### src/rtl/alu_writeback_unit.sv
`default_nettype none
// ============================================================================
// Module      : alu_writeback_unit
// Description : Writeback stage behind the 8-bit ALU. Accepts a result bundle
//               under valid/ready, writes an NREGS x 8 register file, merges
//               masked flags into a persistent status register, and serves two
//               combinational read ports. A MULTIPLY occupies two cycles: the
//               low byte goes to rd, and then the high byte goes to rd+1, which
//               wraps to r0 when rd is the last register.
// Options     : WB_FORWARD_EN - when defined, the read ports and carry_flag
//               return the value being written in the current cycle.
// Revision    : 1.0 - initial release
// ============================================================================
module alu_writeback_unit #(
  parameter int NREGS = 8,
  parameter int AW    = 3
) (
  input  logic          clk,
  input  logic          rst,
  input  logic          in_valid,
  output logic          in_ready,
  input  logic [3:0]    fsl,
  input  logic [AW-1:0] rd,
  input  logic [7:0]    result,
  input  logic [7:0]    mul_high,
  input  logic [3:0]    sreg_in,
  input  logic [AW-1:0] rs1_addr,
  output logic [7:0]    rs1_data,
  input  logic [AW-1:0] rs2_addr,
  output logic [7:0]    rs2_data,
  output logic [3:0]    sreg,
  output logic          carry_flag,
  output logic          wb_done
);

  localparam logic [3:0] OP_MUL = 4'b1110;
  localparam logic [3:0] OP_CMP = 4'b1111;

  typedef enum logic [0:0] {
    IDLE = 1'b0,
    HI   = 1'b1
  } state_t;

  state_t        state_q, state_d;
  logic [7:0]    rf_q [NREGS];
  logic [7:0]    rf_d [NREGS];
  logic [3:0]    sreg_q, sreg_d;
  logic [7:0]    hi_data_q, hi_data_d;
  logic [AW-1:0] hi_addr_q, hi_addr_d;
  logic          wb_done_q, wb_done_d;

  logic          accept;
  logic [3:0]    flag_mask;
  logic          wr_en;
  logic [AW-1:0] wr_addr;
  logic [7:0]    wr_data;

  assign in_ready = (state_q == IDLE);
  assign accept   = in_valid & in_ready;

  // Flag mask per opcode, ordered {V,S,C,Z}: 1 takes the ALU flag, 0 holds it.
  always_comb begin
    flag_mask = 4'b0101;
    casez (fsl)
      4'b00??: flag_mask = 4'b1111;
      4'b01??: flag_mask = 4'b0101;
      4'b10??: flag_mask = 4'b0111;
      default: flag_mask = 4'b0101;
    endcase
  end

  // Select the single register-file write for this cycle, plus the next state.
  always_comb begin
    state_d   = state_q;
    sreg_d    = sreg_q;
    hi_data_d = hi_data_q;
    hi_addr_d = hi_addr_q;
    wb_done_d = 1'b0;
    wr_en     = 1'b0;
    wr_addr   = rd;
    wr_data   = result;
    case (state_q)
      IDLE: begin
        if (accept) begin
          wr_en  = (fsl != OP_CMP);
          sreg_d = (sreg_q & ~flag_mask) | (sreg_in & flag_mask);
          if (fsl == OP_MUL) begin
            hi_data_d = mul_high;
            hi_addr_d = rd + AW'(1);
            state_d   = HI;
          end else begin
            wb_done_d = 1'b1;
          end
        end
      end
      HI: begin
        wr_en     = 1'b1;
        wr_addr   = hi_addr_q;
        wr_data   = hi_data_q;
        wb_done_d = 1'b1;
        state_d   = IDLE;
      end
      default: state_d = IDLE;
    endcase
  end

  // Apply the selected write to a copy of the register file.
  always_comb begin
    for (int i = 0; i < NREGS; i++) begin
      rf_d[i] = rf_q[i];
    end
    if (wr_en) begin
      rf_d[wr_addr] = wr_data;
    end
  end

  // State registers. A reset also discards a pending high-byte write.
  always_ff @(posedge clk) begin
    if (rst) begin
      state_q   <= IDLE;
      sreg_q    <= 4'b0000;
      hi_data_q <= 8'h00;
      hi_addr_q <= '0;
      wb_done_q <= 1'b0;
      for (int i = 0; i < NREGS; i++) begin
        rf_q[i] <= 8'h00;
      end
    end else begin
      state_q   <= state_d;
      sreg_q    <= sreg_d;
      hi_data_q <= hi_data_d;
      hi_addr_q <= hi_addr_d;
      wb_done_q <= wb_done_d;
      for (int i = 0; i < NREGS; i++) begin
        rf_q[i] <= rf_d[i];
      end
    end
  end

  assign sreg    = sreg_q;
  assign wb_done = wb_done_q;

`ifdef WB_FORWARD_EN
  // Read ports bypass the write in progress so that operand fetch sees it at once.
  always_comb begin
    rs1_data = (wr_en && (wr_addr == rs1_addr)) ? wr_data : rf_q[rs1_addr];
    rs2_data = (wr_en && (wr_addr == rs2_addr)) ? wr_data : rf_q[rs2_addr];
  end
  assign carry_flag = sreg_d[1];
`else
  // Read ports return registered contents only.
  always_comb begin
    rs1_data = rf_q[rs1_addr];
    rs2_data = rf_q[rs2_addr];
  end
  assign carry_flag = sreg_q[1];
`endif

endmodule
`default_nettype wire

### config.mk
export PLATFORM = asap7
export DESIGN_NAME = alu_writeback_unit
export DESIGN_NICKNAME = d
export VERILOG_FILES = /design/src/rtl/alu_writeback_unit.sv
export SDC_FILE = /design/constraint.sdc
export NUM_CORES = 1
export LEC_CHECK = 0
export BUFFER_PORTS_ARGS = -buffer_cell BUFx4_ASAP7_75t_R
export CORE_ASPECT_RATIO = 1.1
export CORE_MARGIN = 1
export CORE_UTILIZATION = 55
export CORNER = BC
export CTS_BUF_LIST = BUFx8_ASAP7_75t_R
export DETAILED_ROUTE_END_ITERATION = 10
export MAX_ROUTING_LAYER = M5
export PLACE_DENSITY = 0.81
export RECOVER_POWER = 50
export SKIP_CTS_REPAIR_TIMING = 1
export SKIP_LAST_GASP = 1
export SLEW_MARGIN = 10
export SYNTH_ARGS = -nofsm -noshare
export SYNTH_HDL_FRONTEND = slang
export SYNTH_SLANG_ARGS = --single-unit
### constraint.sdc
# times in ps, capacitances in fF
create_clock -name clk -period 290 [get_ports clk]
set_input_delay 87 -clock clk [delete_from_list [all_inputs] [get_ports clk]]
set_output_delay 87 -clock clk [all_outputs]
set_load 1 [all_outputs]
### asap7_excerpts/config.mk
# From asap7/config.mk (excerpt)
# A value set with ?= is a default, which the design's own settings replace.
export DONT_USE_CELLS          = *x1p*_ASAP7* *xp*_ASAP7*
export DONT_USE_CELLS          += SDF* ICG*
export MIN_ROUTING_LAYER       ?= M2
export MIN_CLK_ROUTING_LAYER   ?= M4
export MAX_ROUTING_LAYER       ?= M7
### asap7_excerpts/tech.lef
# From asap7/lef/asap7_tech_1x_201209.lef (excerpt)
LAYER M2
  TYPE ROUTING ;
  DIRECTION HORIZONTAL ;
  WIDTH 0.018 ;
  PITCH 0.045 0.036 ;
END M2
LAYER M3
  TYPE ROUTING ;
  DIRECTION VERTICAL ;
  PITCH 0.036 ;
  WIDTH 0.018 ;
END M3
LAYER M4
  TYPE ROUTING ;
  DIRECTION HORIZONTAL ;
  PITCH 0.048 ;
  WIDTH 0.024 ;
END M4
LAYER M5
  TYPE ROUTING ;
  DIRECTION VERTICAL ;
  PITCH 0.048 ;
  WIDTH 0.024 ;
END M5
LAYER M6
  TYPE ROUTING ;
  DIRECTION HORIZONTAL ;
  PITCH 0.064 ;
  WIDTH 0.032 ;
END M6
LAYER M7
  TYPE ROUTING ;
  DIRECTION VERTICAL ;
  PITCH 0.064 ;
  WIDTH 0.032 ;
  TYPE ROUTING ;
  DIRECTION VERTICAL ;
END M7
# From asap7/lef/asap7sc7p5t_28_R_1x_220121a.lef (excerpt)
SITE asap7sc7p5t
  CLASS CORE ;
  SIZE 0.054 BY 0.270 ;
END asap7sc7p5t
### asap7_excerpts/setRC.tcl
# From asap7/setRC.tcl (excerpt)
# kohm/um and fF/um, for estimates until the routed wires are extracted.
set_layer_rc -layer M2 -resistance 4.62311E-02 -capacitance 1.84542E-01
set_layer_rc -layer M3 -resistance 3.63251E-02 -capacitance 1.53955E-01
set_layer_rc -layer M4 -resistance 2.03083E-02 -capacitance 1.89434E-01
set_layer_rc -layer M5 -resistance 1.93005E-02 -capacitance 1.71593E-01
set_layer_rc -layer M6 -resistance 1.18619E-02 -capacitance 1.76146E-01
set_layer_rc -layer M7 -resistance 1.25311E-02 -capacitance 1.47030E-01
set_wire_rc -signal -resistance 3.23151E-02 -capacitance 1.73323E-01
set_wire_rc -clock -resistance 5.13971E-02 -capacitance 1.44549E-01
### asap7_excerpts/cells.lib
/* An excerpt, not the whole library; the values are those that the flow read. It holds, for a
   selection of cell families, the type with the most total area after synthesis of run 1. Some
   cells of the worst setup path after synthesis of run 1 are included. Delay tables are given for
   some arcs of that path. Where several tables fit an arc's edges, the slowest sets its delay;
   tables that set no delay on this path are left out. The other tables are samples, cut to their
   first index points. All files have the units and conditions of the first. Everything else is left
   out. */
/* asap7/lib/NLDM/asap7sc7p5t_INVBUF_RVT_FF_nldm_220122.lib.gz */
library (asap7sc7p5t_INVBUF_RVT_FF_nldm_211120) {
  delay_model : table_lookup;
  capacitive_load_unit (1,ff);
  leakage_power_unit : "1pW";
  time_unit : "1ps";
  voltage_unit : "1V";
  input_threshold_pct_fall : 50;
  input_threshold_pct_rise : 50;
  nom_temperature : 0;
  nom_voltage : 0.77;
  output_threshold_pct_fall : 50;
  output_threshold_pct_rise : 50;
  slew_lower_threshold_pct_fall : 10;
  slew_lower_threshold_pct_rise : 10;
  slew_upper_threshold_pct_fall : 90;
  slew_upper_threshold_pct_rise : 90;
  operating_conditions (PVT_0P77V_0C) {
    process : 1;
    temperature : 0;
    voltage : 0.77;
  }
  lu_table_template (delay_template_7x7_x1) {
    variable_1 : input_net_transition;
    variable_2 : total_output_net_capacitance;
  }
  cell (BUFx2_ASAP7_75t_R) {
    area : 0.0729;
    pin (Y) {
      direction : output;
      function : "A";
      timing () {
        related_pin : "A";
        timing_sense : positive_unate;
        timing_type : combinational;
        cell_rise (delay_template_7x7_x1) {
          index_1 ("5, 10, 20, 40, 80, 160, 320");
          index_2 ("1.44, 2.88, 5.76, 11.52, 23.04, 46.08, 92.16");
          values ( \
            "12.833, 15.1458, 19.2469, 27.0069, 42.2618, 72.6543, 133.354", \
            "14.375, 16.6819, 20.7855, 28.5441, 43.7948, 74.1835, 134.892", \
            "17.1077, 19.4002, 23.4934, 31.2509, 46.5124, 76.8973, 137.61", \
            "20.8177, 23.184, 27.2907, 35.1222, 50.3904, 80.7705, 141.482", \
            "25.6039, 28.1015, 32.3042, 40.0777, 55.4388, 85.8452, 146.558", \
            "31.6728, 34.398, 38.8072, 46.5747, 61.8341, 92.0182, 152.527", \
            "38.4882, 41.6179, 46.4592, 54.3858, 69.8277, 100.137, 160.306" \
          );
        }
      }
    }
    pin (A) {
      direction : input;
      capacitance : 0.577042;
    }
  }
}
/* asap7/lib/NLDM/asap7sc7p5t_OA_RVT_FF_nldm_211120.lib.gz */
library (asap7sc7p5t_OA_RVT_FF_nldm_211120) {
  lu_table_template (delay_template_7x7_x1) {
    variable_1 : input_net_transition;
    variable_2 : total_output_net_capacitance;
  }
  cell (OA211x2_ASAP7_75t_R) {
    area : 0.11664;
    pin (Y) {
      direction : output;
      function : "(A1 * B * C) + (A2 * B * C)";
      timing () {
        related_pin : "C";
        timing_sense : positive_unate;
        timing_type : combinational;
        when : "(A1 * A2 * B)";
        cell_fall (delay_template_7x7_x1) {
          index_1 ("5, 10, 20, 40, 80, 160, 320");
          index_2 ("1.44, 2.88, 5.76, 11.52, 23.04, 46.08, 92.16");
          values ( \
            "27.1437, 30.0481, 34.6625, 42.3958, 56.3538, 83.3534, 137.074", \
            "28.6706, 31.5883, 36.2155, 43.9349, 57.895, 84.929, 138.605", \
            "31.9513, 34.8739, 39.486, 47.2416, 61.2327, 88.2592, 141.959", \
            "39.046, 41.9706, 46.5695, 54.2892, 68.2576, 95.2904, 148.977", \
            "51.105, 54.2167, 59.0118, 66.8086, 80.8461, 107.709, 161.442", \
            "68.6112, 72.0345, 77.2663, 85.5249, 99.8177, 126.838, 180.398", \
            "94.7547, 98.6063, 104.514, 113.382, 128.08, 155.176, 208.584" \
          );
        }
      }
    }
    pin (A1) {
      direction : input;
      capacitance : 0.541166;
    }
    pin (A2) {
      direction : input;
      capacitance : 0.570419;
    }
    pin (B) {
      direction : input;
      capacitance : 0.437017;
    }
    pin (C) {
      direction : input;
      capacitance : 0.447261;
    }
  }
  cell (OAI21x1_ASAP7_75t_R) {
    area : 0.11664;
    leakage_power () {
      value : 91.5746;
    }
    pin (Y) {
      direction : output;
      function : "(!A1 * !A2) + (!B)";
    }
    pin (A1) {
      direction : input;
      capacitance : 1.23921;
    }
    pin (A2) {
      direction : input;
      capacitance : 1.07892;
    }
    pin (B) {
      direction : input;
      capacitance : 1.37889;
    }
  }
}
/* asap7/lib/NLDM/asap7sc7p5t_SIMPLE_RVT_FF_nldm_211120.lib.gz */
library (asap7sc7p5t_SIMPLE_RVT_FF_nldm_250407) {
  cell (NAND2x1_ASAP7_75t_R) {
    area : 0.08748;
    cell_leakage_power : 73.0228;
    leakage_power () {
      value : 73.0228;
    }
    pin (Y) {
      direction : output;
      function : "(!A) + (!B)";
    }
    pin (A) {
      direction : input;
      capacitance : 1.07898;
    }
    pin (B) {
      direction : input;
      capacitance : 1.08055;
    }
  }
  cell (OR3x1_ASAP7_75t_R) {
    area : 0.08748;
    cell_leakage_power : 72.8067;
    leakage_power () {
      value : 72.8067;
    }
    pin (Y) {
      direction : output;
      function : "(A) + (B) + (C)";
    }
    pin (A) {
      direction : input;
      capacitance : 0.653695;
    }
    pin (B) {
      direction : input;
      capacitance : 0.613187;
    }
    pin (C) {
      direction : input;
      capacitance : 0.646268;
    }
  }
}
/* asap7/lib/NLDM/asap7sc7p5t_SEQ_RVT_FF_nldm_220123.lib */
library (asap7sc7p5t_SEQ_RVT_FF_nldm_220123) {
  power_lut_template (passive_power_template_7x1) {
    variable_1 : input_transition_time;
  }
  cell (DFFHQNx1_ASAP7_75t_R) {
    area : 0.2916;
    leakage_power () {
      value : 150.698;
    }
    pin (QN) {
      direction : output;
      function : "IQN";
    }
    pin (CLK) {
      direction : input;
      capacitance : 0.52201;
      internal_power () {
        when : "(!D * !QN)";
        fall_power (passive_power_template_7x1) {
          index_1 ("5, 10");
          values ( \
            "0.729938, 0.724046" \
          );
        }
      }
    }
    pin (D) {
      direction : input;
      capacitance : 0.62135;
    }
    ff (IQN,IQNN) {
      clocked_on : "CLK";
      next_state : "!D";
    }
  }
}
# --- The excerpt's cells in the synthesized netlist of run 1 ---
synth_cells_by_type:
  columns: ["cell", "n", "total_area_um2"]
  rows:
  - ["DFFHQNx1", 81, 23.620]
  - ["OAI21x1", 67, 7.815]
  - ["OA211x2", 66, 7.698]
  - ["OR3x1", 83, 7.261]
  - ["NAND2x1", 72, 6.299]
  - ["BUFx2", 35, 2.552]
  - ["other types (17)", 172, 14.288]
  - ["all cells", 576, 69.532]

# --- Worst setup path after synthesis of run 1, arc by arc ---
# OpenSTA, ideal clock, no wires.
synth_path_start:
  kind: "input -> output"
  input_arrival_ps: 87.0
synth_path_arcs:
  columns: ["cell", "pins", "edges", "input_slew_ps", "output_load_fF", "cell_delay_ps"]
  rows:
  - ["BUFx2", "A to Y", "rise to rise", 0.0, 10.79, 24.5]
  - ["NAND2x1", "B to Y", "rise to fall", 34.7, 0.44, 7.4]
  - ["OA211x2", "C to Y", "fall to fall", 10.1, 0.65, 27.1]
  - ["OR3x1", "C to Y", "fall to fall", 9.2, 0.63, 20.2]
  - ["OA21x2", "B to Y", "fall to fall", 8.5, 1.00, 13.0]
synth_capture:
  t_arrival_ps: 179.2
  required_time_ps: 203.0
  slack_ps: 23.8

==> run metrics, run 1 <==
status complete, but fails checks; failing checks negative setup slack; Reg2Reg Depth 5; ANT cells 0; DIE AREA 175 um2; Required @ worst endpoint 203 ps; P per Cell Area 11700 nW/um2; setup total negative slack -4.81 ps; Syn Area/Cell 0.121 um2; CTS tree built; FP Rows 43; Pleak 53.8 nW; Die W 12.7 um; commonest non-fill, non-tap cells in the layout 83 x OR3x1, 81 x DFFHQNx1, 73 x NAND2x1, 67 x OAI21x1, 66 x OA211x2; CTS buffer count 9; Synth area leaders DFFHQNx1 34%, OAI21x1 11%, OA211x2 11%; via count 5393; vias in the first global route 4880; Final Total Pwr 0.946 mW; Clk Latency, worst-skew pair 41 ps; Max Cap Viol 0; Syn Nets 612; DR iter-0 viols 83; Final ANT Viol Nets 0; Die Span Y 13.8 um; CP arrival 204 ps; Slew @ Worst Pin 156 ps; DRC viols 0; area of the multi-input gates 40.0 um2; Post-DP HPWL 1.14 mm; first-pass GRT wire length 2.38 mm; GPL Wtd Cong 0.608; total wire length 1.52 mm; 1st-pass router iterations 4; CP max FO 8; Core ar. 124 um2; number of hold violations in the final report 0; Mapped Area 69.5 um2; wire per inst 2.11 um; Slew Limit Fails 0; critical path startpoint category primary input; post-synthesis cell count 576; Sinks on Clock Net 81; register area share after synthesis 34.0%; Synth top area share 34.0%; pre-CTS WS -12.2 ps; Layout area overhead 16.7%; Max Root-Sink Buffers 2; critical path class primary input to primary output; flops & latches, synth 81; slew margin rel. 51.2%; post-placement cell count 696; Fill cells 650; IO Port Bufs 58; fin crit period 291 ps; Fin Clk Skew 2.36 ps; Initial Utilization 56.0%; vias per std cell 7.51; highest clock rate 3430 MHz; Crit. End Element primary output; H-tree depth 3; RSZ-0062 raised after global routing true; Final WS setup -1.31 ps; final core occ 65.4%; fin nets 664; share of layout cells above drive strength 1 33.4%; worst min path class register to register; Overflow after GRT 0; Tcrit/Tclk final 100%; commonest non-fill, non-tap cell in the layout OR3x1; Reg area 23.6 um2; Distinct cells, synth 23; total global-route track usage 13.4%; synth warn 1; # IOs 59; hold depth 2; area leader, netlist DFFHQNx1; Final Setup Violations 7; Clk pin slew, worst setup/hold paths 12 ps; Worst VDD drop 5.04 mV; clock root buffer BUFx8; largest net degree at the start of global routing 55; final std cells w/o fill 718
-- logic make-up (layout without fill, tap and decap cells) --
kind of cell              count (synthesis)  in the layout  share of synthesized area (%)
xor gates and xnor gates                  2              2                          0.461
buffers and inverters                    94            150                           8.30
and+or+nand+nor                         205            205                           26.8
AOI/OAI and AO/OA                       194            194                           30.5
DFF                                      81             81                           34.0
-- stage by stage --
| step | instance area (um2) | hold WS, ps |
|---|---|---|
| detailed placement | 76.9 | 42.7 |
| CTS | 78.9 | 43.4 |
| finish | 81.1 | 43.2 |
| global placement | 76.9 | 42.7 |
| floorplan | 69.5 | 41.8 |
| global route | 81.1 | 44.9 |
-- synth_stat cells (all sizes together) --
cell    number
AO21        40
OA21        19
NAND2       81
NAND3        1
NOR2        18
OR3         83
DFFHQN      81
OR2         10
XOR2         1
AND3         9
OA211       66
INV         49
OAI21       67
BUF         45
AO32         2
AND4         1
XNOR2        1
AND2         2
-- metal layers --
layer / up-vias / wire length, um / global-route usage (%)
M1: 2099 / - / -
M2: 2896 / 595 / 25.4
M3: 380 / 749 / 20.2
M4: 18 / 153 / 2.55
M5: 0 / 18 / 2.03
M6: 0 / 0 / -
M7: - / 0 / -
-- sequential cells by signal, indices dropped and copies added (netlist names) --
name	cells
hi_addr_q	3
hi_data_q	8
sreg	4
wb_done	1
rf_q	64
state_q	1
-- worst paths after layout --
kind                            slack, ps          end         from
worst max register to register         72   rf_q[1][0]      state_q
worst min register to register         43   rf_q[3][4]   rf_q[3][4]
worst max-delay path                   -1  rs2_data[6]  rs2_addr[0]
worst min-delay path                   43   rf_q[3][4]   rf_q[3][4]
-- worst max-delay path, stage by stage --
cell and delay, ps:
BUFx12f 12, INVx1 16, OA211x2 33, AO21x1 18
OA21x2 17, BUFx4 18
-- final cells by class --
cell class,count,share of cell area [%]
multi-input combinational,401,49.3
timing repair buffer,86,13.3
tap,86,3.09
sequential,81,29.1
clock buffer,9,1.94
clock inverter,6,0.521
inverter,49,2.70
-- report_power, final --
part | total, mW | internal [mW] | switching, mW
combinational | 0.197 | 0.103 | 0.0939
sequential | 0.447 | 0.437 | 0.00958
clock | 0.302 | 0.149 | 0.153
Note: power is estimated with default switching activity, not from simulation.
==> inputs of run 2 (changes only) <==
- clock period: 290 -> 320 ps (I/O delays scaled with it)
==> run 2 against run 1 <==
Net effect:
- power decreased by 9.2%
- final cell count decreased by 0.84%
- the run now ends clean
- critical path depth unchanged
- die area unchanged
- register-to-register slack improved by 38 ps
- sequential share of layout area increased by 0.73 points
- via count decreased by 0.80%
- wire length decreased by 0.46%
- flip-flop and latch count unchanged
- sequential power decreased by 9.4%
==> run metrics, run 2 (synthesis results as in run 1) <==
status finished, final reports clean (was complete, but fails checks); CTS tree built (unchanged); GPL Wtd Cong 0.617 (was 0.608); Slew Limit Fails 0 (unchanged); RSZ-0062 raised after global routing true (unchanged); 1st-pass router iterations 4 (unchanged); Clk pin slew, worst setup/hold paths 12 ps (about the same); Largest register FFs 64 (unchanged); Final ANT Viol Nets 0 (unchanged); DIE AREA 175 um2 (unchanged); commonest non-fill, non-tap cell in the layout OR3x1 (unchanged); share of layout cells above drive strength 1 33.5% (was 33.4%); Final WS setup 0.494 ps (was -1.31 ps); worst reg2reg startpoint state_q (unchanged); number of hold violations in the final report 0 (unchanged); ANT cells 0 (unchanged); Die Span Y 13.8 um (unchanged); post-placement cell count 694 (was 696); setup total negative slack 0 ps (was -4.81 ps); Core ar. 124 um2 (unchanged); vias per std cell 7.51 (about the same); Hold Slack 43.2 ps (about the same); CP max FO 17 (was 8); Routed M3 length 738 um (was 749 um); Crit. End Element primary output (unchanged); Worst VDD drop 4.68 mV (was 5.04 mV); CTS buffer count 9 (unchanged); Sinks on Clock Net 81 (unchanged); Layout area overhead 13.8% (was 16.7%); FP Rows 43 (unchanged); CP startpoint rs1_addr[1] (was rs2_addr[0]); P per Cell Area 10900 nW/um2 (was 11700 nW/um2); Slew @ Worst Pin 173 ps (was 156 ps); worst hold start rf_q[3][7] (was rf_q[3][4]); total wire length 1.51 mm (was 1.52 mm); pre-CTS WS -0.470 ps (was -12.2 ps); CP arrival 224 ps (was 204 ps); via count 5350 (was 5393); final std cells w/o fill 712 (was 718); Overflow after GRT 0 (unchanged); wl on M2 607 um (was 595 um); critical path startpoint category primary input (unchanged); Die W 12.7 um (unchanged); clock root buffer BUFx8 (unchanged); M4 wire len 138 um (was 153 um); Biggest register rf_q (unchanged); vias in the first global route 4851 (was 4880); first-pass GRT wire length 2.40 mm (was 2.38 mm); DR iter-0 viols 147 (was 83); commonest non-fill, non-tap cells in the layout 83 x OR3x1, 81 x DFFHQNx1, 73 x NAND2x1, 67 x OAI21x1, 66 x OA211x2 (unchanged); critical path class primary input to primary output (unchanged); DRC viols 0 (unchanged); Final Total Pwr 0.860 mW (was 0.946 mW); highest clock rate 3130 MHz; Max Root-Sink Buffers 2 (unchanged); Clk Latency, worst-skew pair 41 ps (about the same); Final Setup Violations 0 (was 7); wire per inst 2.12 um (was 2.11 um); largest net degree at the start of global routing 62 (was 55); Tcrit/Tclk final 99.8%; IO Port Bufs 58 (unchanged); Initial Utilization 56.0% (unchanged); fin nets 658 (was 664); Pleak 51.8 nW (was 53.8 nW); worst min path class register to register (unchanged); H-tree depth 3 (unchanged); Fin Clk Skew 2.37 ps (was 2.36 ps); # IOs 59 (unchanged); Max Cap Viol 0 (unchanged); slew margin rel. 46.0% (was 51.2%); fin crit period 320 ps; Required @ worst endpoint 224 ps (was 203 ps); total global-route track usage 13.6% (was 13.4%); Post-DP HPWL 1.15 mm (was 1.14 mm)
-- run 2: changes by cell type in the layout (fill, tap and decap cells not counted), moves of 2 or more --
cell,change
BUFx12f,-11
AND3x1,-4
AND3x2,+4
BUFx6f,+4
BUFx4,+3
INVx2,-3
AO32x1,-2
AO32x2,+2
-- run 2: per-layer routing --
layer / part of all wire (%) / track usage, % / vias up
M7: 0 / - / -
M6: 0 / - / 0
M5: 1.8 / 2.30 / 0
M4: 9.1 / 2.55 / 28
M3: 49 / 20.4 / 371
M2: 40 / 25.5 / 2864
M1: - / - / 2087
-- run 2: where the power goes --
part	switching [mW]	total (mW)	internal [mW]
sequential	0.00878	0.405	0.396
clock	0.138	0.287	0.149
combinational	0.0829	0.167	0.0844
total	0.230	0.860	0.630
-- run 2: cell type report --
type | count | area [um2]
clock buffer | 10 | 1.75
fill | 650 | 45.0
multi-input combinational | 401 | 40.1
tap | 86 | 2.51
clock inverter | 5 | 0.379
timing repair buffer | 80 | 8.63
inverter | 49 | 2.17
sequential | 81 | 23.6
-- run 2: path summary, 6_finish.rpt --
path	endpoint	slack, ps	depth (start not counted)
setup / recovery	rs1_data[1]	0.5	6
hold / removal	rf_q[3][7]	43	2
setup reg to reg	rf_q[6][4]	110	5
hold reg to reg	rf_q[3][7]	43	2
-- run 2: worst max-delay path, cell delays in order --
cell     delay (ps)
BUFx4            19
BUFx6f           17
OA211x2          30
OR3x1            23
OA21x2           14
BUFx4            18
-- run 2: stage by stage --
stage	area [um2]	util, %
final	79.1	63.8
after global routing	79.1	63.8
after CTS	78.8	63.4
after detailed placement	76.6	61.7
after global placement	76.6	61.7
after floorplan	69.5	-
==> inputs of run 3 (changes only) <==
- BUFFER_PORTS_ARGS: -buffer_cell BUFx4_ASAP7_75t_R -> not set
- DONT_BUFFER_PORTS: not set -> 1
- PLACE_DENSITY: 0.81 -> 0.77
==> run 3 against run 2 <==
Net effect:
- design area fell by 11%
- maximum frequency rose by 5.4%
- via count fell by 6.8%
- first-iteration DRC count did not move
- combinational power fell by 39%
==> run metrics, run 3 (synthesis results as in run 1) <==
Initial Utilization 56.0% (unchanged); total global-route track usage 13.0% (was 13.6%); CP arrival 207 ps (was 224 ps); number of hold violations in the final report 0 (unchanged); fin nets 579 (was 658); Max Cap Viol 0 (unchanged); Sinks on Clock Net 81 (unchanged); commonest non-fill, non-tap cell in the layout OR3x1 (unchanged); Psw 0.204 mW (was 0.230 mW); Slew Limit Fails 0 (unchanged); Largest register FFs 64 (unchanged); Die Span Y 13.8 um (unchanged); setup total negative slack 0 ps (unchanged); CTS buffer count 9 (unchanged); pre-CTS WS 37.8 ps (was -0.470 ps); Core ar. 124 um2 (unchanged); first-pass GRT wire length 2.25 mm (was 2.40 mm); ANT cells 0 (unchanged); M4 wire len 185 um (was 138 um); Pleak 44.9 nW (was 51.8 nW); H-tree depth 3 (unchanged); sequential fraction of design power 51.6% (was 47.1%); Routed M3 length 678 um (was 738 um); CTS tree built (unchanged); P per Cell Area 11100 nW/um2 (was 10900 nW/um2); vias in the first global route 4411 (was 4851); Final Setup Violations 0 (unchanged); vias per std cell 7.88 (was 7.51); DIE AREA 175 um2 (unchanged); combinational share of power 13.0% (was 19.5%); Sw Ratio 26.0% (was 26.8%); Required @ worst endpoint 224 ps (about the same); Slew @ Worst Pin 141 ps (was 173 ps); cell-internal power 0.581 mW (was 0.630 mW); Tcrit/Tclk final 94.8% (was 99.8%); Hold Slack 43.5 ps (was 43.2 ps); largest net degree at the start of global routing 75 (was 62); via count 4988 (was 5350); Final Total Pwr 0.785 mW (was 0.860 mW); Layout area overhead 1.30% (was 13.8%); Crit. End Element primary output (unchanged); total wire length 1.45 mm (was 1.51 mm); Clock power frac 35.4% (was 33.4%); # IOs 59 (unchanged); IO Port Bufs 0 (was 58); critical path class primary input to primary output (unchanged); 1st-pass router iterations 4 (unchanged); DRC viols 0 (unchanged); FP Rows 43 (unchanged); CP max FO 41 (was 17); slew margin rel. 56.1% (was 46.0%); commonest non-fill, non-tap cells in the layout 83 x OR3x1, 81 x DFFHQNx1, 73 x NAND2x1, 67 x OAI21x1, 66 x OA211x2 (unchanged); Fin Clk Skew 2.56 ps (was 2.37 ps); share of layout cells above drive strength 1 23.4% (was 33.5%); worst min path class register to register (unchanged); wire per inst 2.30 um (was 2.12 um); fin crit period 303 ps (was 320 ps); Post-DP HPWL 1.09 mm (was 1.15 mm); final core occ 56.7% (was 63.8%); Die W 12.7 um (unchanged); Biggest register rf_q (unchanged); Overflow after GRT 0 (unchanged); GPL Wtd Cong 0.629 (was 0.617); highest clock rate 3300 MHz (was 3130 MHz); status finished, final reports clean (unchanged); Clk pin slew, worst setup/hold paths 12 ps (about the same); Clk Latency, worst-skew pair 41 ps (about the same); clock root buffer BUFx8 (unchanged); Max Root-Sink Buffers 2 (unchanged); DR iter-0 viols 147 (unchanged); Worst VDD drop 5.78 mV (was 4.68 mV); Final WS setup 16.7 ps (was 0.494 ps); Final ANT Viol Nets 0 (unchanged); critical path startpoint category primary input (unchanged); wl on M2 569 um (was 607 um); RSZ-0062 raised after global routing false (was true)
[run 3: changes by cell type in the layout (fill, tap and decap cells not counted), sizes merged]
cell and delta:
INV +1, BUF -80
[run 3: cell type report]
class | count | area (um2)
flip-flops and latches | 81 | 23.6
multi-input cells | 401 | 40.1
repair buffers | 1 | 0.0729
clock buffers | 9 | 1.57
well taps | 86 | 2.51
clock inverters | 6 | 0.437
inverters | 49 | 2.14
fillers | 668 | 53.7
[run 3: metal layers]
metal  up-vias  GRT usage, %  part of all wire [%]
M1        1930             -                     -
M2        2679          24.4                    39
M3         356          18.8                    47
M4          23          3.93                    13
M5           0          1.80                   1.3
M6           0             -                     0
M7           -             -                     0
[run 3: path summary, 6_finish.rpt]
| path | from | to | slack [ps] | depth (start not counted) |
|---|---|---|---|---|
| max | rs1_addr[1] | rs1_data[6] | 17 | 4 |
| min | rf_q[6][3] | rf_q[6][3] | 44 | 2 |
| max reg2reg | state_q | hi_addr_q[1] | 79 | 3 |
| min reg2reg | rf_q[6][3] | rf_q[6][3] | 44 | 2 |
[run 3: worst max-delay path, cell delays in order]
cell     delay, ps
INVx1           25
OA211x2         36
OR3x1           20
OA21x2          14
[run 3: power by group through the flow]
stage / clock (mW) / combinational, mW / sequential (mW)
after floorplan: 0 / 0.118 / 0.416
after global placement: 0 / 0.101 / 0.417
after detailed placement: 0 / 0.102 / 0.417
after CTS: 0.279 / 0.102 / 0.405
after global routing: 0.288 / 0.107 / 0.405
final: 0.278 / 0.102 / 0.405
[run 3: stage by stage]
step	area [um2]	instances
2_1_floorplan	69.5	576
3_3_place_gp	68.5	618
3_5_place_dp	68.5	618
4_1_cts	70.5	633
5_1_grt	70.4	633
6_report	70.4	633
